Note: the PDK is modified. The flow below ran on ASAP7 with modified .lib files, in which the cells' delays, pin capacitances and power were randomly rescaled. The results are therefore not those of the original ASAP7. The other PDK files (.lef, .gds, wire RC) are unchanged.

<file path="config.mk">
export PLATFORM = asap7
export DESIGN_NAME = log2_arbiter
export DESIGN_NICKNAME = d
export VERILOG_FILES = /design/src/rtl/log2_arbiter.sv
export SDC_FILE = /design/constraint.sdc
export NUM_CORES = 1
export LEC_CHECK = 0
export ABC_AREA = 1
export ABC_CLOCK_PERIOD_IN_PS = 610
export BUFFER_PORTS_ARGS = -buffer_cell BUFx2_ASAP7_75t_R
export CORE_MARGIN = 1
export CORE_UTILIZATION = 50
export CORNER = WC
export CTS_CLUSTER_DIAMETER = 15
export DETAILED_ROUTE_END_ITERATION = 10
export GPL_ROUTABILITY_DRIVEN = 0
export GPL_TIMING_DRIVEN = 0
export PLACE_DENSITY = 0.8
export SLEW_MARGIN = 10
export SYNTH_ARGS = -nofsm -noshare
export SYNTH_HDL_FRONTEND = slang
export SYNTH_SLANG_ARGS = --single-unit
export WC_NLDM_LIB_FILES = /design/modified/asap7sc7p5t_AO_RVT_SS_nldm_211120.lib /design/modified/asap7sc7p5t_INVBUF_RVT_SS_nldm_220122.lib /design/modified/asap7sc7p5t_OA_RVT_SS_nldm_211120.lib /design/modified/asap7sc7p5t_SIMPLE_RVT_SS_nldm_211120.lib /design/modified/asap7sc7p5t_SEQ_RVT_SS_nldm_220123.lib
</file>
<file path="constraint.sdc">
# times in ps, capacitances in fF
create_clock -name clk -period 610 [get_ports clk]
set_clock_uncertainty 15 [all_clocks]
set_input_delay 91.5 -clock clk [delete_from_list [all_inputs] [get_ports clk]]
set_output_delay 91.5 -clock clk [all_outputs]
set_load 0.5 [all_outputs]
</file>
<file path="src/rtl/log2_arbiter.sv">
// Round-robin front end sharing one pipelined log2 unit between NUM_REQ requesters.
// Optional macro LOG2_ARB_CLAMP_EN: operands below 0x000100 are driven to the unit as 0x000100.
module log2_arbiter #(
  parameter int unsigned NUM_REQ = 4,
  parameter int unsigned LAT     = 3
) (
  input  logic                    clk,
  input  logic                    reset,
  input  logic [NUM_REQ-1:0]      req_valid,
  input  logic [24*NUM_REQ-1:0]   req_data,
  output logic [NUM_REQ-1:0]      req_ready,
  output logic [NUM_REQ-1:0]      res_valid,
  output logic [12*NUM_REQ-1:0]   res_data,
  output logic [NUM_REQ-1:0]      res_err,
  output logic [23:0]             log_din,
  input  logic [11:0]             log_dout
);

  localparam int unsigned IDXW = (NUM_REQ > 1) ? $clog2(NUM_REQ) : 1;

  logic [IDXW-1:0]       r_ptr;
  logic                  w_found;
  logic [IDXW-1:0]       w_gidx;
  logic [IDXW-1:0]       w_idx;
  logic [23:0]           w_opnd;
  logic [23:0]           w_din;
  logic                  w_err;

  logic [LAT-1:0]        r_tv;
  logic [LAT-1:0]        r_te;
  logic [IDXW-1:0]       r_ti [LAT];

  logic [NUM_REQ-1:0]    r_res_valid;
  logic [NUM_REQ-1:0]    r_res_err;
  logic [12*NUM_REQ-1:0] r_res_data;

  // Search starts one past the last granted index; reset masks every grant.
  always_comb begin
    w_found = 1'b0;
    w_gidx  = '0;
    w_idx   = '0;
    for (int unsigned k = 1; k <= NUM_REQ; k++) begin
      w_idx = IDXW'((32'(r_ptr) + k) % NUM_REQ);
      if (!w_found && req_valid[w_idx]) begin
        w_found = 1'b1;
        w_gidx  = w_idx;
      end
    end
    if (reset) begin
      w_found = 1'b0;
    end
  end

  always_comb begin
    req_ready = '0;
    if (w_found) begin
      req_ready[w_gidx] = 1'b1;
    end
  end

  always_comb begin
    w_opnd = '0;
    for (int unsigned i = 0; i < NUM_REQ; i++) begin
      if (w_found && (w_gidx == IDXW'(i))) begin
        w_opnd = req_data[24*i +: 24];
      end
    end
    w_err = (w_opnd[23:8] == 16'h0000);
    w_din = w_opnd;
`ifdef LOG2_ARB_CLAMP_EN
    if (w_found && w_err) begin
      w_din = 24'h000100;
    end
`else
`endif
  end

  assign log_din = w_din;

  always_ff @(posedge clk) begin
    if (reset) begin
      r_ptr <= IDXW'(NUM_REQ - 1);
    end else if (w_found) begin
      r_ptr <= w_gidx;
    end
  end

  // Only the valid bits need reset; index/err are don't-care while invalid.
  always_ff @(posedge clk) begin
    if (reset) begin
      r_tv <= '0;
    end else begin
      r_tv[0] <= w_found;
      for (int unsigned s = 1; s < LAT; s++) begin
        r_tv[s] <= r_tv[s-1];
      end
    end
    r_ti[0] <= w_gidx;
    r_te[0] <= w_err;
    for (int unsigned s = 1; s < LAT; s++) begin
      r_ti[s] <= r_ti[s-1];
      r_te[s] <= r_te[s-1];
    end
  end

  always_ff @(posedge clk) begin
    if (reset) begin
      r_res_valid <= '0;
      r_res_err   <= '0;
      r_res_data  <= '0;
    end else begin
      r_res_valid <= '0;
      r_res_err   <= '0;
      for (int unsigned i = 0; i < NUM_REQ; i++) begin
        if (r_tv[LAT-1] && (r_ti[LAT-1] == IDXW'(i))) begin
          r_res_valid[i]         <= 1'b1;
          r_res_err[i]           <= r_te[LAT-1];
          r_res_data[12*i +: 12] <= log_dout;
        end
      end
    end
  end

  assign res_valid = r_res_valid;
  assign res_err   = r_res_err;
  assign res_data  = r_res_data;

endmodule

</file>
<file path="asap7_excerpts/config.mk">
# From asap7/config.mk (excerpt)
# The design's config.mk overrides what is set with ?=.
export DONT_USE_CELLS          = *x1p*_ASAP7* *xp*_ASAP7*
export DONT_USE_CELLS          += SDF* ICG*
export IO_PLACER_H             ?= M4
export IO_PLACER_V             ?= M5
export PLACE_DENSITY ?= 0.60
export MIN_ROUTING_LAYER       ?= M2
export MIN_CLK_ROUTING_LAYER   ?= M4
export MAX_ROUTING_LAYER       ?= M7
</file>
<file path="asap7_excerpts/tech.lef">
# From asap7/lef/asap7_tech_1x_201209.lef (excerpt)
LAYER M1
  TYPE ROUTING ;
  DIRECTION VERTICAL ;
  PITCH 0.036 ;
  WIDTH 0.018 ;
END M1
LAYER M2
  TYPE ROUTING ;
  DIRECTION HORIZONTAL ;
  WIDTH 0.018 ;
  PITCH 0.045 0.036 ;
END M2
LAYER M3
  TYPE ROUTING ;
  DIRECTION VERTICAL ;
  PITCH 0.036 ;
  WIDTH 0.018 ;
END M3
LAYER M4
  TYPE ROUTING ;
  DIRECTION HORIZONTAL ;
  PITCH 0.048 ;
  WIDTH 0.024 ;
END M4
LAYER M5
  TYPE ROUTING ;
  DIRECTION VERTICAL ;
  PITCH 0.048 ;
  WIDTH 0.024 ;
END M5
LAYER M6
  TYPE ROUTING ;
  DIRECTION HORIZONTAL ;
  PITCH 0.064 ;
  WIDTH 0.032 ;
END M6
LAYER M7
  TYPE ROUTING ;
  DIRECTION VERTICAL ;
  PITCH 0.064 ;
  WIDTH 0.032 ;
  TYPE ROUTING ;
  DIRECTION VERTICAL ;
END M7
# From asap7/lef/asap7sc7p5t_28_R_1x_220121a.lef (excerpt)
SITE asap7sc7p5t
  CLASS CORE ;
  SIZE 0.054 BY 0.270 ;
END asap7sc7p5t
</file>
<file path="asap7_excerpts/setRC.tcl">
# From asap7/setRC.tcl (excerpt)
# kohm/um and fF/um, for estimates until the routed wires are extracted.
set_layer_rc -layer M2 -resistance 4.62311E-02 -capacitance 1.84542E-01
set_layer_rc -layer M3 -resistance 3.63251E-02 -capacitance 1.53955E-01
set_layer_rc -layer M4 -resistance 2.03083E-02 -capacitance 1.89434E-01
set_layer_rc -layer M5 -resistance 1.93005E-02 -capacitance 1.71593E-01
set_layer_rc -layer M6 -resistance 1.18619E-02 -capacitance 1.76146E-01
set_layer_rc -layer M7 -resistance 1.25311E-02 -capacitance 1.47030E-01
set_wire_rc -signal -resistance 3.23151E-02 -capacitance 1.73323E-01
set_wire_rc -clock -resistance 5.13971E-02 -capacitance 1.44549E-01
</file>
<file path="asap7_excerpts/modified/cells.lib">
/* modified .lib (not the original values) */
/* Excerpt of the modified library that the flow read. Cells: for some kinds of gate, the type with
   the most total area after synthesis of the first run. Some cells of the worst setup path after
   layout of the first run are included. Delay tables are given for some arcs of that path, cut to
   the rows and columns near its slews and loads. Of an arc's conditions, only those that set its
   delay on the path are kept. Further tables are examples, with their first few index points only.
   All files have the units and conditions of the first. Everything else is left out. */
/* /design/modified/asap7sc7p5t_AO_RVT_SS_nldm_211120.lib (modified) */
library (asap7sc7p5t_AO_RVT_SS_nldm_211120) {
  delay_model : table_lookup;
  capacitive_load_unit (1,ff);
  leakage_power_unit : "1pW";
  time_unit : "1ps";
  voltage_unit : "1V";
  nom_voltage : 0.63;
  lu_table_template (delay_template_7x7_x1) {
    variable_1 : input_net_transition;
    variable_2 : total_output_net_capacitance;
  }
  cell (AOI211x1_ASAP7_75t_R) {
    area : 0.17496;
    pin (Y) {
      direction : output;
      function : "(!A1 * !B * !C) + (!A2 * !B * !C)";
      max_capacitance : 46.08;
      timing () {
        related_pin : "A1";
        timing_sense : negative_unate;
        timing_type : combinational;
        cell_fall (delay_template_7x7_x1) {
          index_1 ("20, 40");
          index_2 ("1.44, 2.88, 5.76");
          values ( \
            "20.6779, 29.4477, 46.6259", \
            "24.3074, 33.0589, 50.2708" \
          );
        }
      }
    }
    pin (A1) {
      direction : input;
      capacitance : 0.608585;
    }
    pin (A2) {
      direction : input;
      capacitance : 0.67429;
    }
    pin (B) {
      direction : input;
      capacitance : 0.656093;
    }
    pin (C) {
      direction : input;
      capacitance : 0.723527;
    }
  }
  cell (AOI22x1_ASAP7_75t_R) {
    area : 0.1458;
    leakage_power () {
      value : 2937.48;
    }
    pin (Y) {
      direction : output;
      function : "(!A1 * !B1) + (!A1 * !B2) + (!A2 * !B1) + (!A2 * !B2)";
      max_capacitance : 46.08;
    }
    pin (A1) {
      direction : input;
      capacitance : 0.790125;
    }
    pin (A2) {
      direction : input;
      capacitance : 0.897672;
    }
    pin (B1) {
      direction : input;
      capacitance : 0.720902;
    }
    pin (B2) {
      direction : input;
      capacitance : 0.83068;
    }
  }
}
/* /design/modified/asap7sc7p5t_INVBUF_RVT_SS_nldm_220122.lib (modified) */
library (asap7sc7p5t_INVBUF_RVT_SS_nldm_211120) {
  lu_table_template (delay_template_7x7_x1) {
    variable_1 : input_net_transition;
    variable_2 : total_output_net_capacitance;
  }
  power_lut_template (power_template_7x7_x1) {
    variable_1 : input_transition_time;
    variable_2 : total_output_net_capacitance;
  }
  cell (BUFx2_ASAP7_75t_R) {
    area : 0.0729;
    leakage_power () {
      value : 3545.49;
    }
    pin (Y) {
      direction : output;
      function : "A";
      max_capacitance : 92.16;
    }
    pin (A) {
      direction : input;
      capacitance : 0.41533;
    }
  }
  cell (BUFx6f_ASAP7_75t_R) {
    area : 0.1458;
    pin (Y) {
      direction : output;
      function : "A";
      max_capacitance : 184.32;
      timing () {
        related_pin : "A";
        timing_sense : positive_unate;
        timing_type : combinational;
        cell_rise (delay_template_7x7_x1) {
          index_1 ("10, 20, 40, 80");
          index_2 ("5.76, 11.52");
          values ( \
            "22.0817, 27.6798", \
            "25.0711, 30.6685", \
            "30.5857, 36.2638", \
            "38.5476, 44.3063" \
          );
        }
      }
    }
    pin (A) {
      direction : input;
      capacitance : 0.917777;
    }
  }
  cell (INVx1_ASAP7_75t_R) {
    area : 0.04374;
    leakage_power () {
      value : 1343.6;
    }
    pin (Y) {
      direction : output;
      function : "!A";
      max_capacitance : 46.08;
      timing () {
        related_pin : "A";
        timing_sense : negative_unate;
        timing_type : combinational;
        cell_fall (delay_template_7x7_x1) {
          index_1 ("20, 40");
          index_2 ("0.72, 1.44");
          values ( \
            "15.0531, 19.5074", \
            "20.2981, 26.5929" \
          );
        }
      }
      internal_power () {
        related_pin : "A";
        rise_power (power_template_7x7_x1) {
          index_1 ("5, 10, 20");
          index_2 ("0.72, 1.44");
          values ( \
            "0.13423, 0.136302", \
            "0.130393, 0.133346", \
            "0.125996, 0.128038" \
          );
        }
      }
    }
    pin (A) {
      direction : input;
      capacitance : 0.567191;
    }
  }
}
/* /design/modified/asap7sc7p5t_OA_RVT_SS_nldm_211120.lib (modified) */
library (asap7sc7p5t_OA_RVT_SS_nldm_211120) {
  lu_table_template (delay_template_7x7_x1) {
    variable_1 : input_net_transition;
    variable_2 : total_output_net_capacitance;
  }
  power_lut_template (power_template_7x7_x1) {
    variable_1 : input_transition_time;
    variable_2 : total_output_net_capacitance;
  }
  cell (OA21x2_ASAP7_75t_R) {
    area : 0.10206;
    leakage_power () {
      value : 4442.31;
    }
    pin (Y) {
      direction : output;
      function : "(A1 * B) + (A2 * B)";
      max_capacitance : 92.16;
      internal_power () {
        related_pin : "B";
        when : "(!A1 * A2)";
        rise_power (power_template_7x7_x1) {
          index_1 ("5, 10, 20");
          index_2 ("1.44, 2.88");
          values ( \
            "0.25053, 0.261536", \
            "0.247025, 0.257643", \
            "0.241105, 0.25072" \
          );
        }
      }
    }
    pin (A1) {
      direction : input;
      capacitance : 0.584826;
    }
    pin (A2) {
      direction : input;
      capacitance : 0.618933;
    }
    pin (B) {
      direction : input;
      capacitance : 0.606033;
    }
  }
  cell (OAI22x1_ASAP7_75t_R) {
    area : 0.1458;
    pin (Y) {
      direction : output;
      function : "(!A1 * !A2) + (!B1 * !B2)";
      max_capacitance : 46.08;
      timing () {
        related_pin : "A2";
        timing_sense : negative_unate;
        timing_type : combinational;
        when : "(!A1 * B1 * !B2)";
        cell_fall (delay_template_7x7_x1) {
          index_1 ("5, 10, 20");
          index_2 ("0.72, 1.44");
          values ( \
            "9.11383, 11.4386", \
            "10.1926, 12.574", \
            "12.6482, 14.9974" \
          );
        }
      }
    }
    pin (A1) {
      direction : input;
      capacitance : 1.12447;
    }
    pin (A2) {
      direction : input;
      capacitance : 1.28226;
    }
    pin (B1) {
      direction : input;
      capacitance : 1.0262;
    }
    pin (B2) {
      direction : input;
      capacitance : 1.18386;
    }
  }
}
/* /design/modified/asap7sc7p5t_SIMPLE_RVT_SS_nldm_211120.lib (modified) */
library (asap7sc7p5t_SIMPLE_RVT_SS_nldm_211120) {
  lu_table_template (delay_template_7x7_x1) {
    variable_1 : input_net_transition;
    variable_2 : total_output_net_capacitance;
  }
  cell (AND3x1_ASAP7_75t_R) {
    area : 0.08748;
    leakage_power () {
      value : 3784.58;
    }
    pin (Y) {
      direction : output;
      function : "(A * B * C)";
      max_capacitance : 46.08;
      timing () {
        related_pin : "A";
        timing_sense : positive_unate;
        timing_type : combinational;
        cell_rise (delay_template_7x7_x1) {
          index_1 ("5, 10");
          index_2 ("0.72, 1.44, 2.88");
          values ( \
            "31.3921, 37.1028, 47.01", \
            "32.5771, 38.2541, 48.1896" \
          );
        }
      }
    }
    pin (A) {
      direction : input;
      capacitance : 0.554155;
    }
    pin (B) {
      direction : input;
      capacitance : 0.516244;
    }
    pin (C) {
      direction : input;
      capacitance : 0.515446;
    }
  }
  cell (NAND2x1_ASAP7_75t_R) {
    area : 0.08748;
    leakage_power () {
      value : 2223.38;
    }
    pin (Y) {
      direction : output;
      function : "(!A) + (!B)";
      max_capacitance : 46.08;
    }
    pin (A) {
      direction : input;
      capacitance : 1.08213;
    }
    pin (B) {
      direction : input;
      capacitance : 1.0816;
    }
  }
  cell (NAND2x2_ASAP7_75t_R) {
    area : 0.1458;
    pin (Y) {
      direction : output;
      function : "(!A) + (!B)";
      max_capacitance : 92.16;
      timing () {
        related_pin : "A";
        timing_sense : negative_unate;
        timing_type : combinational;
        cell_rise (delay_template_7x7_x1) {
          index_1 ("5, 10");
          index_2 ("1.44, 2.88, 5.76, 11.52");
          values ( \
            "12.732, 16.7797, 24.7585, 40.5538", \
            "14.089, 18.1991, 26.2088, 41.9722" \
          );
        }
      }
    }
    pin (A) {
      direction : input;
      capacitance : 2.09573;
    }
    pin (B) {
      direction : input;
      capacitance : 2.23581;
    }
  }
  cell (NOR2x1_ASAP7_75t_R) {
    area : 0.08748;
    leakage_power () {
      value : 2326.35;
    }
    pin (Y) {
      direction : output;
      function : "(!A * !B)";
      max_capacitance : 46.08;
    }
    pin (A) {
      direction : input;
      capacitance : 0.959009;
    }
    pin (B) {
      direction : input;
      capacitance : 0.974767;
    }
  }
  cell (NOR2x2_ASAP7_75t_R) {
    area : 0.1458;
    pin (Y) {
      direction : output;
      function : "(!A * !B)";
      max_capacitance : 92.16;
      timing () {
        related_pin : "A";
        timing_sense : negative_unate;
        timing_type : combinational;
        cell_fall (delay_template_7x7_x1) {
          index_1 ("10, 20");
          index_2 ("1.44, 2.88");
          values ( \
            "10.3593, 13.1646", \
            "13.1779, 15.9798" \
          );
        }
      }
    }
    pin (A) {
      direction : input;
      capacitance : 1.84633;
    }
    pin (B) {
      direction : input;
      capacitance : 1.96576;
    }
  }
}
/* /design/modified/asap7sc7p5t_SEQ_RVT_SS_nldm_220123.lib (modified) */
library (asap7sc7p5t_SEQ_RVT_SS_nldm_220123) {
  lu_table_template (delay_template_7x7) {
    variable_1 : input_net_transition;
    variable_2 : total_output_net_capacitance;
  }
  power_lut_template (passive_power_template_7x1) {
    variable_1 : input_transition_time;
  }
  cell (DFFHQNx1_ASAP7_75t_R) {
    area : 0.2916;
    leakage_power () {
      value : 4942.74;
    }
    pin (QN) {
      direction : output;
      function : "IQN";
      max_capacitance : 46.08;
      timing () {
        related_pin : "CLK";
        timing_sense : non_unate;
        timing_type : rising_edge;
        cell_rise (delay_template_7x7) {
          index_1 ("20, 40");
          index_2 ("0.72, 1.44");
          values ( \
            "78.8435, 86.9325", \
            "86.0503, 94.1386" \
          );
        }
      }
    }
    pin (CLK) {
      direction : input;
      capacitance : 0.339445;
      internal_power () {
        when : "(!D * !QN)";
        fall_power (passive_power_template_7x1) {
          index_1 ("5, 10, 20");
          values ( \
            "0.464841, 0.462675, 0.458455" \
          );
        }
      }
    }
    pin (D) {
      direction : input;
      capacitance : 0.398792;
    }
    ff (IQN,IQNN) {
      clocked_on : "CLK";
      next_state : "!D";
    }
  }
}
</file>
# results with the modified .lib
# Word-level counts from Yosys, hierarchy flattened
# Memory sizes are Yosys's and may differ from the RTL's.
# Index checks and enable logic that the tools add are counted.
dict set report word_totals {
  ramBits 6
  regBits 64
  word_cells 83
  input_bits 114
  out_inout_bits 84
  memories 1
}
dict set report op_classes {
  bitwise 4
  mux 28
  n_eq_ne 6
  n_lt_le_gt_ge 6
  n_reduce_logical 22
  add_sub_neg 4
}
# name depth word_bits rd rd_ports_with_merged_regs write_ports line_no
set memory_table {}
lappend memory_table {r_ti 3 2 3 0 3 31} ;# logic [IDXW-1:0] r_ti [LAT];
# operator count
set ops {}
lappend ops {{24-bit two-way mux} 4}
lappend ops {{16-bit zero test} 1}
lappend ops {{2-bit by 3-bit < comparator with 1-bit output (second input constant)} 5}
lappend ops {{1-bit two-way mux} 14}
lappend ops {{1-bit logical AND} 12}
lappend ops {{1-bit binary-select mux with 2-bit select} 4}
lappend ops {{2-bit equality test (second input constant)} 4}
lappend ops {{2-bit two-way mux} 4}
lappend ops {{2-bit OR reduction} 4}
lappend ops {{2-bit by 1-bit adder with 2-bit output (second input constant)} 2}
lappend ops {{2-bit adder (second input constant)} 2}
lappend ops {{2-bit by 1-bit equality test with 1-bit output (second input constant)} 2}
lappend ops {{2-bit zero test} 2}
lappend ops {{4-bit two-way mux} 1}
lappend ops {{1-bit NOT} 4}
lappend ops {{1-bit zero test} 3}
lappend ops {{1-bit demux with 2-bit select} 1}
lappend ops {{2-bit by 1-bit >= comparator with 1-bit output (second input constant)} 1}

# Longest topological paths before layout
# Gate-level depths: netlist of the first run.
dict set report depth {
  ltp_word 20
  depth_mapped 18
  ltp_nobuf 15
}

# Worst setup path before layout of the first run
# No wires, ideal clock.
dict set report synth_timing {
  kind {register to output}
  startpoint {register r_ptr[0]}
  endpoint {output log_din[1]}
  path_buffers 5
  slack_ps 46.8
  path_stages_with_launch 15
  arrival_time_ps 456.7
  cell_sequence {DFFHQNx1 -> BUFx6f -> BUFx12f -> NOR2x2 -> AOI21x1 -> NOR2x1 -> AO21x1 -> NAND2x1 -> AOI211x1 -> BUFx3 -> NAND2x2 -> BUFx4f -> INVx2 -> AO221x1 -> BUFx2}
}
dict set report synth_between {
  elab_chain_len 19
  word_cells_on_any_way 39
  classes_between {4 x add/sub; 3 x eq/ne; 21 x mux; 11 x reduce/logical}
}
# element line_no
set synth_rtl {}
lappend synth_rtl {{from (decl)} 21} ;# logic [IDXW-1:0] r_ptr;
lappend synth_rtl {{from (signal assigned)} 82} ;# r_ptr <= IDXW'(NUM_REQ - 1);
lappend synth_rtl {{from (signal assigned)} 84} ;# r_ptr <= w_gidx;
lappend synth_rtl {{2-bit by 1-bit adder with 2-bit output} 43} ;# w_idx = IDXW'((32'(r_ptr) + k) % NUM_REQ);
lappend synth_rtl {{1-bit binary-select mux with 2-bit select} 44} ;# if (!w_found && req_valid[w_idx]) begin
lappend synth_rtl {{1-bit two-way mux (not written as such)} 44}
lappend synth_rtl {{1-bit two-way mux} 44}
lappend synth_rtl {{1-bit zero test} 44}
lappend synth_rtl {{1-bit logical AND} 44}
lappend synth_rtl {{1-bit two-way mux} 44}
lappend synth_rtl {{1-bit zero test} 44}
lappend synth_rtl {{1-bit logical AND} 44}
lappend synth_rtl {{1-bit two-way mux} 44}
lappend synth_rtl {{1-bit zero test} 44}
lappend synth_rtl {{1-bit logical AND} 44}
lappend synth_rtl {{1-bit two-way mux or 2-bit two-way mux (tied branches)} 44}
lappend synth_rtl {{1-bit two-way mux or 2-bit zero test (tied branches)} {49, 64}}
lappend synth_rtl {{1-bit logical AND} 64} ;# if (w_found && (w_gidx == IDXW'(i))) begin
lappend synth_rtl {{24-bit two-way mux (3 in series)} 64}
lappend synth_rtl {{24-bit two-way mux *} 64}
lappend synth_rtl {{to (decl)} 15} ;# output logic [23:0] log_din,
# Mark *: on every way between the ends. The rest lies on a longest branch, timed or not. The select of a mux whose other input is x is not followed.

# Worst setup path after layout of the first run
dict set report layout_timing {
  startpoint {register r_ptr[0]}
  endpoint {output log_din[9]}
}
# Same word-level chain as after synthesis.

# Cells and area after synthesis of the first run, for the excerpt's cell types
# cell_type count area_um2
set synth_cells_by_type {}
lappend synth_cells_by_type {DFFHQNx1 70 20.412}
lappend synth_cells_by_type {OA21x2 97 9.900}
lappend synth_cells_by_type {INVx1 140 6.124}
lappend synth_cells_by_type {NOR2x1 38 3.324}
lappend synth_cells_by_type {OAI22x1 20 2.916}
lappend synth_cells_by_type {AOI22x1 18 2.624}
lappend synth_cells_by_type {BUFx2 26 1.895}
lappend synth_cells_by_type {NAND2x1 21 1.837}
lappend synth_cells_by_type {NOR2x2 11 1.604}
lappend synth_cells_by_type {AOI211x1 6 1.050}
lappend synth_cells_by_type {AND3x1 9 0.787}
lappend synth_cells_by_type {BUFx6f 3 0.437}
lappend synth_cells_by_type {NAND2x2 2 0.292}
lappend synth_cells_by_type {{other types (13)} 62 7.203}
lappend synth_cells_by_type {{all cells} 523 60.405}

# Worst setup path after layout of the first run, arc by arc
# Extracted parasitics: loads include the wires, and delays are computed at the effective capacitance, not at the whole load.
dict set report layout_path_start {
  kind {register to output}
  launch_clock_arrival_ps 70.1
}
# cell_type pins edges wire_delay_in_ps input_slew_ps fanout output_load_fF arc_delay_ps
set layout_arcs {}
lappend layout_arcs {DFFHQNx1 {CLK to QN} {rise to rise} 0.0 24.6 1 1.02 83.8}
lappend layout_arcs {BUFx6f {A to Y} {rise to rise} 0.1 34.0 5 8.80 31.4}
lappend layout_arcs {BUFx12f {A to Y} {rise to rise} 1.2 24.3 5 8.64 24.8}
lappend layout_arcs {NOR2x2 {A to Y} {rise to fall} 1.0 15.5 2 1.50 12.0}
lappend layout_arcs {AOI21x1 {B to Y} {fall to rise} 0.1 14.9 3 3.95 26.1}
lappend layout_arcs {NOR2x2 {B to Y} {rise to fall} 0.7 45.9 5 4.66 24.5}
lappend layout_arcs {AO21x1 {B to Y} {fall to fall} 0.8 28.2 2 2.06 30.3}
lappend layout_arcs {NAND2x1 {A to Y} {fall to rise} 0.3 19.8 2 1.23 20.1}
lappend layout_arcs {AOI211x1 {A1 to Y} {rise to fall} 0.1 24.3 2 2.19 25.9}
lappend layout_arcs {BUFx6f {A to Y} {fall to fall} 0.1 39.3 1 2.21 29.1}
lappend layout_arcs {NAND2x2 {A to Y} {fall to rise} 0.2 9.9 2 3.25 19.1}
lappend layout_arcs {BUFx12f {A to Y} {rise to rise} 0.3 28.7 5 7.66 25.4}
lappend layout_arcs {BUFx12f {A to Y} {rise to rise} 0.7 14.5 5 7.63 20.9}
lappend layout_arcs {OAI22x1 {A2 to Y} {rise to fall} 1.9 15.5 1 1.03 12.6}
lappend layout_arcs {NOR2x1 {B to Y} {fall to rise} 0.1 16.8 2 1.30 14.7}
lappend layout_arcs {INVx1 {A to Y} {rise to fall} 0.1 20.0 1 0.74 15.2}
lappend layout_arcs {BUFx3 {A to Y} {fall to fall} 0.1 14.5 1 1.02 22.7}
dict set report layout_capture {
  arrival_time_ps 516.6
  required_time_ps 503.5
  slack_ps -13.1
}

# results with the modified .lib
==> results_tabular.tex, run 1 <==
\begin{tabular}{lr}
\hline
Metric & Value \\
\hline
\multicolumn{2}{l}{\textbf{Finish}} \\
Syn-to-layout area delta & 39.34\% \\
Layout fillers & 613 \\
Leading cell types in the layout, fill and taps excluded & BUFx2\_ASAP7\_75t\_R (193), INVx1\_ASAP7\_75t\_R (134), OA21x2\_ASAP7\_75t\_R (97) \\
Fin nets & 880 \\
Fraction of layout instances using a drive strength above 1 & $\sim$54\% \\
Ant diodes & 0 \\
Cell area after layout & 84.17 um2 \\
Most common library cell in the layout ignoring fill and taps & BUFx2\_ASAP7\_75t\_R \\
\multicolumn{2}{l}{\textbf{Critical path}} \\
Worst EP arrival & 517 ps \\
Capture point of the worst path & log\_din[9] \\
Peak fanout along the critical path & 5 \\
Reg-to-Reg Start & r\_ptr[0] \\
Internal reg-to-reg setup slack & 88 ps \\
Endpoint of the most critical register-to-register path & r\_te[0] \\
CP startpoint & r\_ptr[0] \\
Worst-case reg-to-reg path depth & 19 \\
Required time of the critical path & 503 ps \\
Class of the most critical setup path & register to output pin \\
CP Capture Type & output pin \\
Worst Setup Start Kind & register \\
\multicolumn{2}{l}{\textbf{Clocking}} \\
Buffer type at the clock tree root & BUFx4\_ASAP7\_75t\_R \\
Num CTS Buffers & 9 \\
Clock latency on the worst-skew pair & 71 ps \\
Clk slew on worst S/H paths & between 20 and 25 ps \\
Number of buffers between clock root and the deepest sink & 2 \\
Clock sink count & 70 \\
TritonCTS clock tree & built \\
Level count of the clock H-tree & 3 \\
Number of hold buffers added after cts & 0 \\
\multicolumn{2}{l}{\textbf{Floorplan}} \\
CORE AREA & about 120 um2 \\
Starting Density & 51.02\% \\
Chip height & 12.99 um \\
IO Pins & 198 \\
Chip width & between 10 and 15 um \\
Total die area & about 170 um2 \\
Placement row count & 40 \\
\multicolumn{2}{l}{\textbf{Detailed routing}} \\
Via Count & 5,368 \\
DRT antenna net count & 0 \\
Drt wl/cell & 1.859 um \\
TritonRoute pass-1 iters & 4 \\
Total wirelength of the detailed-routed design & 1582 um \\
Number of design rule violations left after detail routing & 0 \\
Via/cell ratio & 6.308 \\
1st-iter DRT viols & 71 \\
\multicolumn{2}{l}{\textbf{Global route}} \\
M2 capacity usage during global routing & 22.32\% \\
Global-route wire length before repair & approximately 2500 um \\
M4 layer usage reported by global route & 6.987\% \\
Total global-route track usage & 11.40\% \\
Layer carrying the most global-route usage & M3 \\
Total gr overflow & 0 \\
Maximum number of pins on one net before global-route repair & 13 \\
Number of global-route vias before repair & 5,298 \\
M3 layer usage reported by global route & 23.00\% \\
\multicolumn{2}{l}{\textbf{STA}} \\
Tmin final & 623.1 ps \\
Slew HR & 69.70\% \\
Post-route clock period utilization & 102.1\% \\
Achievable clock frequency & $\sim$1.6 GHz \\
Final setup fails & 20 \\
Least-Margin Pin Slew & roughly 97 ps \\
Final critical-path setup slack & -13.07 ps \\
Setup TNS & -156.8 ps \\
Count of final max-slew check failures & 0 \\
Setup repair after global routing missed its margin & yes \\
Number of endpoints with negative hold slack in the final report & 0 \\
\multicolumn{2}{l}{\textbf{Pwr}} \\
Power density over the cells & 8500 nW/um2 \\
IR Drop Worst-Case VDD & 0.004169 V \\
Leak pwr & 2188 nW \\
\multicolumn{2}{l}{\textbf{Outcome}} \\
Run status & complete, but fails checks \\
Failing checks & negative setup slack \\
\multicolumn{2}{l}{\textbf{Synthesis}} \\
Post-synth net total & 637 \\
Total of flip-flops plus latches after synthesis & 70 \\
Number of synthesis warnings & 2 \\
Number of unique standard cell types used by synthesis & 26 \\
Average cell area after synthesis & 0.1155 um2 \\
Seq/Total Area, Yosys & about a third \\
Synth Instances & 523 \\
Cell Area, Synth & 60.41 um2 \\
\multicolumn{2}{l}{\textbf{Placed design}} \\
Post-placement worst setup slack & -27.78 ps \\
HPWL after detailed placement & 1232 um \\
Number of buffer cells added on primary ports & 196 \\
Total placed instance area & 77.03 um2 \\
\multicolumn{2}{l}{\textbf{Min path}} \\
Tightest Hold Check Type & input pin to register \\
\multicolumn{2}{l}{\textbf{Run}} \\
Max-cap viol count & 0 \\
\hline
\end{tabular}
cells by family (layout without fill, tap and decap cells):
kind of cell	after synthesis	count (layout)	share of synthesized area, %
compound gates	181	181	35.17
simple gates	82	82	13.25
flops	70	70	33.79
buf+inv	190	438	17.79
where the power goes:
part / internal (W) / switching (W)
Sequential: 0.000136 / 0.00000426
Combinational: 0.000308 / 0.000184
Clock: 0.0000492 / 0.0000312
what timing repair did:
action                     4_1_cts  5_1_grt
gates cloned                     2        0
gates resized for setup         29       33
setup buffers                   27       13
setup endpoints to repair       28       24
pin swaps                       14       22
per-stage QoR:
stage	hold slack, ps	std cells	power [W]	utilization, %
detailed placement	52.55	799	0.0005254	65.06
global route	26.08	851	0.0007385	71.10
global placement	52.10	799	0.0005221	65.06
floorplan	51.91	523	0.0004275	-
CTS	28.61	841	0.0006727	69.50
finish	30.64	851	0.0007155	71.10
area by class of cell:
type | count | area [um2] | area share, %
buffer | 31 | 3.820 | 4.538
clock buffer | 11 | 1.254 | 1.490
clock inverter | 5 | 0.3499 | 0.4157
inverter | 153 | 7.100 | 8.436
multi-input combinational | 263 | 29.67 | 35.25
sequential | 70 | 20.41 | 24.25
tap | 80 | 2.333 | 2.772
timing repair buffer | 238 | 19.23 | 22.85
synthesized netlist by cell type, drive strengths merged:
master / number / area share [%]
INV: 153 / 11
NOR3: 1 / 0.27
BUF: 37 / 6.3
AO32: 8 / 1.5
AO221: 8 / 1.9
AOI22: 18 / 4.3
AOI211: 6 / 1.7
AOI21: 12 / 2.3
DFFHQN: 70 / 34
OA21: 97 / 16
NOR2: 49 / 8.2
OAI21: 7 / 1.4
OAI22: 20 / 4.8
AO21: 5 / 0.72
NAND2: 23 / 3.5
AND3: 9 / 1.3
sequential cells by signal (all words and copies together), names as in the netlist:
register / flops
r_ptr: 2
r_te: 3
res_valid: 4
r_ti: 6
res_err: 4
r_tv: 3
res_data: 48
worst max-delay path: stages, from the launching register on:
cell                  delay (ps)
DFFHQNx1_ASAP7_75t_R          84
BUFx6f_ASAP7_75t_R            31
BUFx12f_ASAP7_75t_R           25
NOR2x2_ASAP7_75t_R            12
AOI21x1_ASAP7_75t_R           26
NOR2x2_ASAP7_75t_R            24
AO21x1_ASAP7_75t_R            30
NAND2x1_ASAP7_75t_R           20
AOI211x1_ASAP7_75t_R          26
BUFx6f_ASAP7_75t_R            29
NAND2x2_ASAP7_75t_R           19
BUFx12f_ASAP7_75t_R           25
BUFx12f_ASAP7_75t_R           21
OAI22x1_ASAP7_75t_R           13
NOR2x1_ASAP7_75t_R            15
INVx1_ASAP7_75t_R             15
BUFx3_ASAP7_75t_R             23
layer usage:
| metal | routed length, um | vias up |
|---|---|---|
| M1 | - | 2134 |
| M5 | 66 | 0 |
| M2 | 520 | 2730 |
| M7 | 0 | - |
| M4 | 254 | 78 |
| M3 | 741 | 426 |
| M6 | 0 | 0 |
worst min path at each step:
stage | startpoint | slack (ps) | cells past startpoint | end
detailed placement | r_ti[0][1] | 53 | 1 | r_ti[0][3]
finish | reset | 31 | 2 | r_tv[2]
floorplan | r_te[0] | 52 | 1 | r_te[1]
CTS | reset | 29 | 2 | r_tv[2]
global route | log_dout[4] | 26 | 2 | res_data[4]
global placement | r_ti[0][0] | 52 | 1 | r_ti[0][2]
(Power assumes the default switching activity.)
==> inputs of run 2 (changes only) <==
ABC_CLOCK_PERIOD_IN_PS = 600   (was 610)
TNS_END_PERCENT = 50   (was unset)
clock period = 600 ps   (was 610 ps; I/O delays follow)
# results with the modified .lib
==> results_tabular.tex, run 2 (synthesized netlist as in run 1, its figures left out) <==
\begin{tabular}{lr}
\hline
Metric & Value \\
\hline
\multicolumn{2}{l}{\textbf{Outcome}} \\
Run status & complete, but fails checks \\
Failing checks & negative setup slack \\
\multicolumn{2}{l}{\textbf{Pwr}} \\
Combinational Power Share & 69.2\% (about the same) \\
IR Drop Worst-Case VDD & 0.004237 V (+1.6\%) \\
Switching power share of the total & 30.75\% (about the same) \\
Share of total power in the clock network & 11.2\% (about the same) \\
Power density over the cells & 8646 nW/um2 (+1.7\%) \\
NetSw & 0.0002243 W (+2.0\%) \\
Leak pwr & 2186 nW (-0.11\%) \\
Cell-internal power & 0.0005030 W (+1.9\%) \\
Part of the total power dissipated in sequential elements & 19.6\% (about the same) \\
\multicolumn{2}{l}{\textbf{Floorplan}} \\
IO Pins & 198 (unchanged) \\
Chip height & 12.99 um (unchanged) \\
Total die area & 168.8 um2 (unchanged) \\
CORE AREA & 118.4 um2 (unchanged) \\
Starting Density & 51.02\% (unchanged) \\
Placement row count & 40 (unchanged) \\
Chip width & 12.99 um (unchanged) \\
\multicolumn{2}{l}{\textbf{Critical path}} \\
Peak fanout along the critical path & 8 (+3) \\
Worst EP arrival & 512 ps (-4 ps) \\
Buf+Inv Stages, Crit Path & 7 (unchanged) \\
Most frequent cell on the critical path & BUFx3\_ASAP7\_75t\_R \\
Family with the most delay on the worst path & buffers and inverters \\
CP Capture Type & output pin \\
Class of the most critical setup path & register to output pin \\
CP max stage delay & 84 ps (about the same) \\
Worst Setup Start Kind & register \\
Sequence of cells on the critical path & BUFx6f, BUFx12f, NOR2x2, BUFx3, OAI21x1, AOI211x1, AOI211x1, INVx4, NOR2x2, BUFx6f, AO32x1, AO221x1, BUFx3, BUFx3 \\
Required time of the critical path & 495 ps (-8 ps) \\
Cell with the largest stage delay on the worst path & DFFHQNx1\_ASAP7\_75t\_R \\
\multicolumn{2}{l}{\textbf{STA}} \\
Least-Margin Pin Slew & 97.45 ps (+0.4934 ps) \\
Count of final max-slew check failures & 0 (unchanged) \\
Final critical-path setup slack & -17.12 ps (-4.049 ps) \\
Tmin final & between 600 and 700 ps \\
Worst Hold Margin & 28.72 ps (-1.915 ps) \\
Post-route clock period utilization & 102.9\% \\
Setup repair after global routing missed its margin & yes \\
Number of endpoints with negative hold slack in the final report & 0 (unchanged) \\
Final setup fails & 21 (+5.0\%) \\
Achievable clock frequency & $\sim$1.6 GHz \\
Slew HR & 69.55\% (-0.15 points) \\
\multicolumn{2}{l}{\textbf{Finish}} \\
Max FFs per register & 48 (unchanged) \\
Fin nets & 884 (+0.45\%) \\
Leading cell types in the layout, fill and taps excluded & BUFx2\_ASAP7\_75t\_R (198), INVx1\_ASAP7\_75t\_R (135), OA21x2\_ASAP7\_75t\_R (97) \\
Ant diodes & 0 (unchanged) \\
Most common library cell in the layout ignoring fill and taps & BUFx2\_ASAP7\_75t\_R \\
Layout fillers & 601 (-2.0\%) \\
Core utilization of the finished layout & 71.27\% (+0.17 points) \\
Sequential cell area in the final layout & 20.41 um2 (unchanged) \\
Fraction of layout instances using a drive strength above 1 & 54.58\% (+0.11 points) \\
Cell area after layout & 84.37 um2 (+0.24\%) \\
Total area of multi-input combinational cells & 29.67 um2 (unchanged) \\
Syn-to-layout area delta & 39.68\% \\
\multicolumn{2}{l}{\textbf{Detailed routing}} \\
Sum of M4 wire segment lengths after detailed routing & 259 um (+2.0\%) \\
1st-iter DRT viols & 68 (-4.2\%) \\
M3 layer wire length in the routed design & 748 um (+0.94\%) \\
Drt wl/cell & 1.864 um (+0.29\%) \\
Via/cell ratio & 6.336 (+0.44\%) \\
Total wirelength of the detailed-routed design & 1594 um (+0.76\%) \\
DRT antenna net count & 0 (unchanged) \\
Number of design rule violations left after detail routing & 0 (unchanged) \\
TritonRoute pass-1 iters & 4 (unchanged) \\
WL M2 & 522 um (+0.38\%) \\
Via Count & 5,417 (+0.91\%) \\
\multicolumn{2}{l}{\textbf{Clocking}} \\
Clock sink count & 70 (unchanged) \\
Number of buffers between clock root and the deepest sink & 2 (unchanged) \\
Clk slew on worst S/H paths & 25 ps (about the same) \\
Buffer type at the clock tree root & BUFx4\_ASAP7\_75t\_R \\
Clock latency on the worst-skew pair & 71 ps (about the same) \\
Number of hold buffers added after cts & 0 (unchanged) \\
Level count of the clock H-tree & 3 (unchanged) \\
Num CTS Buffers & 9 (unchanged) \\
TritonCTS clock tree & built \\
\multicolumn{2}{l}{\textbf{Global route}} \\
Total global-route track usage & 11.66\% (+0.26 points) \\
Global-route wire length before repair & 2513 um (+1.9\%) \\
Maximum number of pins on one net before global-route repair & 13 (unchanged) \\
Number of global-route vias before repair & 5,338 (+0.76\%) \\
Total gr overflow & 0 (unchanged) \\
\multicolumn{2}{l}{\textbf{Placed design}} \\
Total placed instance area & 77.03 um2 (unchanged) \\
HPWL after detailed placement & 1232 um (unchanged) \\
Post-placement worst setup slack & -34.78 ps (-7.000 ps) \\
Number of buffer cells added on primary ports & 196 (unchanged) \\
\multicolumn{2}{l}{\textbf{Run}} \\
Max-cap viol count & 0 (unchanged) \\
\multicolumn{2}{l}{\textbf{Min path}} \\
Tightest Hold Check Type & input pin to register \\
\hline
\end{tabular}
[run 2: area by class of cell]
cell class | instances | share of cell area [%]
multi-input cells | 263 | 35.17
flip-flops and latches | 70 | 24.19
repair buffers | 243 | 23.16
inverters | 153 | 8.433
plain buffers | 30 | 4.389
well taps | 80 | 2.765
clock buffers | 11 | 1.486
clock inverters | 5 | 0.4147
[run 2: timing repair]
item / in CTS / in global routing
setup buffers: 37 / 8
endpoints found under the setup margin: 28 / 25
endpoints found under the hold margin: 0 / 0
cloned: 2 / 0
pin swaps: 27 / 17
gates resized for setup: 46 / 9
[run 2: worst paths after layout]
| check | slack [ps] | end | cells after the start | from |
|---|---|---|---|---|
| setup / recovery | -17 | log_din[6] | 14 | r_ptr[0] |
| hold / removal | 29 | r_tv[2] | 2 | reset |
| setup reg to reg | 79 | r_te[0] | 21 | r_ptr[0] |
| hold reg to reg | 53 | r_ti[0][3] | 1 | r_ti[0][1] |
[run 2: power groups by stage]
stage          combinational, W  clock [W]  sequential (W)
2_1_floorplan          0.000288          0        0.000146
3_3_place_gp           0.000384          0        0.000147
5_1_grt                0.000523  0.0000866        0.000143
3_5_place_dp           0.000387          0        0.000147
4_1_cts                0.000484  0.0000824        0.000143
6_report               0.000505  0.0000817        0.000143
[run 2: metrics by stage]
| stage | std cells | total power (W) | setup TNS, ps |
|---|---|---|---|
| 2_1_floorplan | 523 | 0.0004346 | 0 |
| 3_3_place_gp | 799 | 0.0005307 | -276.8 |
| 3_5_place_dp | 799 | 0.0005341 | -360.2 |
| 4_1_cts | 847 | 0.0007086 | -244.3 |
| 5_1_grt | 855 | 0.0007531 | -852.1 |
| 6_report | 855 | 0.0007295 | -238.6 |
[run 2: layer usage]
metal	part of all wire (%)	track usage, %
M7	0	0
M2	33	22.85
M3	47	23.58
M5	4.0	3.633
M6	0	0
M4	16	7.155
==> inputs of run 3 (changes only) <==
SETUP_SLACK_MARGIN = 10.0   (was unset)
# results with the modified .lib
==> results_tabular.tex, run 3 (synthesized netlist as in run 1, its figures left out) <==
\begin{tabular}{lr}
\hline
Metric & Value \\
\hline
\multicolumn{2}{l}{\textbf{Outcome}} \\
Run status & complete, but fails checks \\
Failing checks & negative setup slack \\
\multicolumn{2}{l}{\textbf{Detailed routing}} \\
Via Count & 5,443 (+0.48\%) \\
DRT antenna net count & 0 (unchanged) \\
Number of design rule violations left after detail routing & 0 (unchanged) \\
Drt wl/cell & 1.871 um (+0.38\%) \\
TritonRoute pass-1 iters & 3 (-1) \\
Total wirelength of the detailed-routed design & 1600 um (+0.38\%) \\
Via/cell ratio & 6.366 (+0.48\%) \\
1st-iter DRT viols & 70 (+2.9\%) \\
\multicolumn{2}{l}{\textbf{Critical path}} \\
CP startpoint & r\_ptr[0] \\
CP max stage delay & 84 ps (about the same) \\
Cell with the largest stage delay on the worst path & DFFHQNx1\_ASAP7\_75t\_R \\
Reg-to-Reg Start & r\_ptr[0] \\
CP Capture Type & output pin \\
Peak fanout along the critical path & 5 (-3) \\
Class of the most critical setup path & register to output pin \\
Family with the most delay on the worst path & buffers and inverters \\
Required time of the critical path & 495 ps (about the same) \\
Buf+Inv Stages, Crit Path & 8 (+1) \\
Worst Setup Start Kind & register \\
Worst EP arrival & 517 ps (+5 ps) \\
Sequence of cells on the critical path & BUFx6f, BUFx12f, NOR2x2, AOI21x1, AOI21x1, BUFx6f, NOR2x2, OAI21x1, AOI211x1, BUFx6f, NAND2x2, BUFx12f, BUFx12f, OAI22x1, NOR2x1, INVx1, BUFx3 \\
\multicolumn{2}{l}{\textbf{Placed design}} \\
Post-placement worst setup slack & -34.78 ps (unchanged) \\
HPWL after detailed placement & 1232 um (unchanged) \\
Number of buffer cells added on primary ports & 196 (unchanged) \\
\multicolumn{2}{l}{\textbf{Clocking}} \\
TritonCTS clock tree & built \\
Number of hold buffers added after cts & 0 (unchanged) \\
Number of buffers between clock root and the deepest sink & 2 (unchanged) \\
Num CTS Buffers & 9 (unchanged) \\
Clock latency on the worst-skew pair & 71 ps (about the same) \\
Clock sink count & 70 (unchanged) \\
Clk slew on worst S/H paths & 25 ps (about the same) \\
Buffer type at the clock tree root & BUFx4\_ASAP7\_75t\_R \\
Level count of the clock H-tree & 3 (unchanged) \\
\multicolumn{2}{l}{\textbf{Floorplan}} \\
Chip width & 12.99 um (unchanged) \\
Chip height & 12.99 um (unchanged) \\
Total die area & 168.8 um2 (unchanged) \\
Placement row count & 40 (unchanged) \\
Starting Density & 51.02\% (unchanged) \\
IO Pins & 198 (unchanged) \\
CORE AREA & 118.4 um2 (unchanged) \\
\multicolumn{2}{l}{\textbf{Finish}} \\
Most common library cell in the layout ignoring fill and taps & BUFx2\_ASAP7\_75t\_R \\
Syn-to-layout area delta & 40.00\% \\
Layout fillers & 605 (+0.67\%) \\
Ant diodes & 0 (unchanged) \\
Core utilization of the finished layout & 71.43\% (+0.16 points) \\
Sequential cell area in the final layout & 20.41 um2 (unchanged) \\
Max FFs per register & 48 (unchanged) \\
Fin nets & 884 (unchanged) \\
Total area of multi-input combinational cells & 29.60 um2 (-0.25\%) \\
Leading cell types in the layout, fill and taps excluded & BUFx2\_ASAP7\_75t\_R (194), INVx1\_ASAP7\_75t\_R (134), OA21x2\_ASAP7\_75t\_R (97) \\
Fraction of layout instances using a drive strength above 1 & 54.71\% (+0.13 points) \\
\multicolumn{2}{l}{\textbf{Global route}} \\
Number of global-route vias before repair & 5,314 (-0.45\%) \\
M4 layer usage reported by global route & 7.179\% (+0.024 points) \\
Maximum number of pins on one net before global-route repair & 13 (unchanged) \\
Global-route wire length before repair & 2517 um (+0.16\%) \\
Total gr overflow & 0 (unchanged) \\
Layer carrying the most global-route usage & M3 \\
M2 capacity usage during global routing & 22.83\% (about the same) \\
M3 layer usage reported by global route & 23.64\% (+0.055 points) \\
Total global-route track usage & 11.67\% (+0.013 points) \\
\multicolumn{2}{l}{\textbf{STA}} \\
Count of final max-slew check failures & 0 (unchanged) \\
Number of endpoints with negative hold slack in the final report & 0 (unchanged) \\
Achievable clock frequency & 1.607 GHz (-0.81\%) \\
Slew HR & 69.52\% (about the same) \\
Setup repair after global routing missed its margin & yes \\
Final setup fails & 22 (+4.8\%) \\
Final critical-path setup slack & -22.13 ps (-5.009 ps) \\
Least-Margin Pin Slew & 97.54 ps (+0.09152 ps) \\
Tmin final & 622.1 ps (+5.009 ps) \\
Post-route clock period utilization & 103.7\% (+0.83 points) \\
\multicolumn{2}{l}{\textbf{Min path}} \\
Tightest Hold Check Type & input pin to register \\
Hold wc startpoint & reset \\
\multicolumn{2}{l}{\textbf{Pwr}} \\
Leak pwr & 2209 nW (+1.1\%) \\
IR Drop Worst-Case VDD & 0.004663 V (+10\%) \\
Power density over the cells & 8727 nW/um2 (+0.94\%) \\
\multicolumn{2}{l}{\textbf{Run}} \\
Max-cap viol count & 0 (unchanged) \\
\hline
\end{tabular}
-- run 3: changes by cell type in the layout (fill, tap and decap cells not counted), moves of 2 or more --
cell / before / now
BUFx6f_ASAP7_75t_R: 16 / 19
BUFx2_ASAP7_75t_R: 198 / 194
INVx2_ASAP7_75t_R: 15 / 17
BUFx3_ASAP7_75t_R: 50 / 52
-- run 3: per-stage QoR --
step / instance area [um2] / instances / TNS (ps) / hold WS [ps] / power [W]
after floorplan: 60.40 / 523 / 0 / 51.91 / 0.0004346
after global placement: 77.03 / 799 / -276.8 / 52.10 / 0.0005307
after detailed placement: 77.03 / 799 / -360.2 / 52.55 / 0.0005341
after CTS: 83.59 / 847 / -186.1 / 27.11 / 0.0007136
after global routing: 84.56 / 855 / -804.5 / 24.58 / 0.0007609
final: 84.56 / 855 / -249.5 / 28.65 / 0.0007380
-- run 3: worst register-to-register path, delay by kind of cell (launching register included) --
family	cells	stage delay [ps]
DFF	1	84
buffers and inverters	8	205
AOI/OAI and AO/OA	5	102
and+or+nand+nor	8	111
-- run 3: worst paths after layout --
path         slack (ps)    endpoint  depth (start not counted)
max                 -22  log_din[9]                         17
min                  29     r_tv[2]                          2
max reg2reg          66     r_te[0]                         21
min reg2reg          53  r_ti[0][3]                          1
-- run 3: timing repair --
item,4_1_cts,5_1_grt
setup buffers,38,8
cloned,2,0
pin swaps,34,22
resized for setup,53,10
setup endpoints to repair,28,27
-- run 3: layout make-up --
| type | instances | area share [%] |
|---|---|---|
| multi-input cells | 263 | 35.00 |
| flip-flops and latches | 70 | 24.14 |
| repair buffers | 244 | 23.41 |
| inverters | 153 | 8.483 |
| plain buffers | 29 | 4.310 |
| well taps | 80 | 2.759 |
| clock buffers | 11 | 1.483 |
| clock inverters | 5 | 0.4138 |
-- run 3: power breakdown --
| part | internal [W] | switching, W |
|---|---|---|
| clock | 0.0000500 | 0.0000319 |
| sequential | 0.000138 | 0.00000433 |
| combinational | 0.000322 | 0.000190 |
| total | 0.000510 | 0.000226 |
-- run 3: layer usage --
metal  part of all wire, %  wire [um]
M2                      33        532
M3                      47        748
M4                      16        255
M5                     3.9         63
M6                       0          0
M7                       0          0
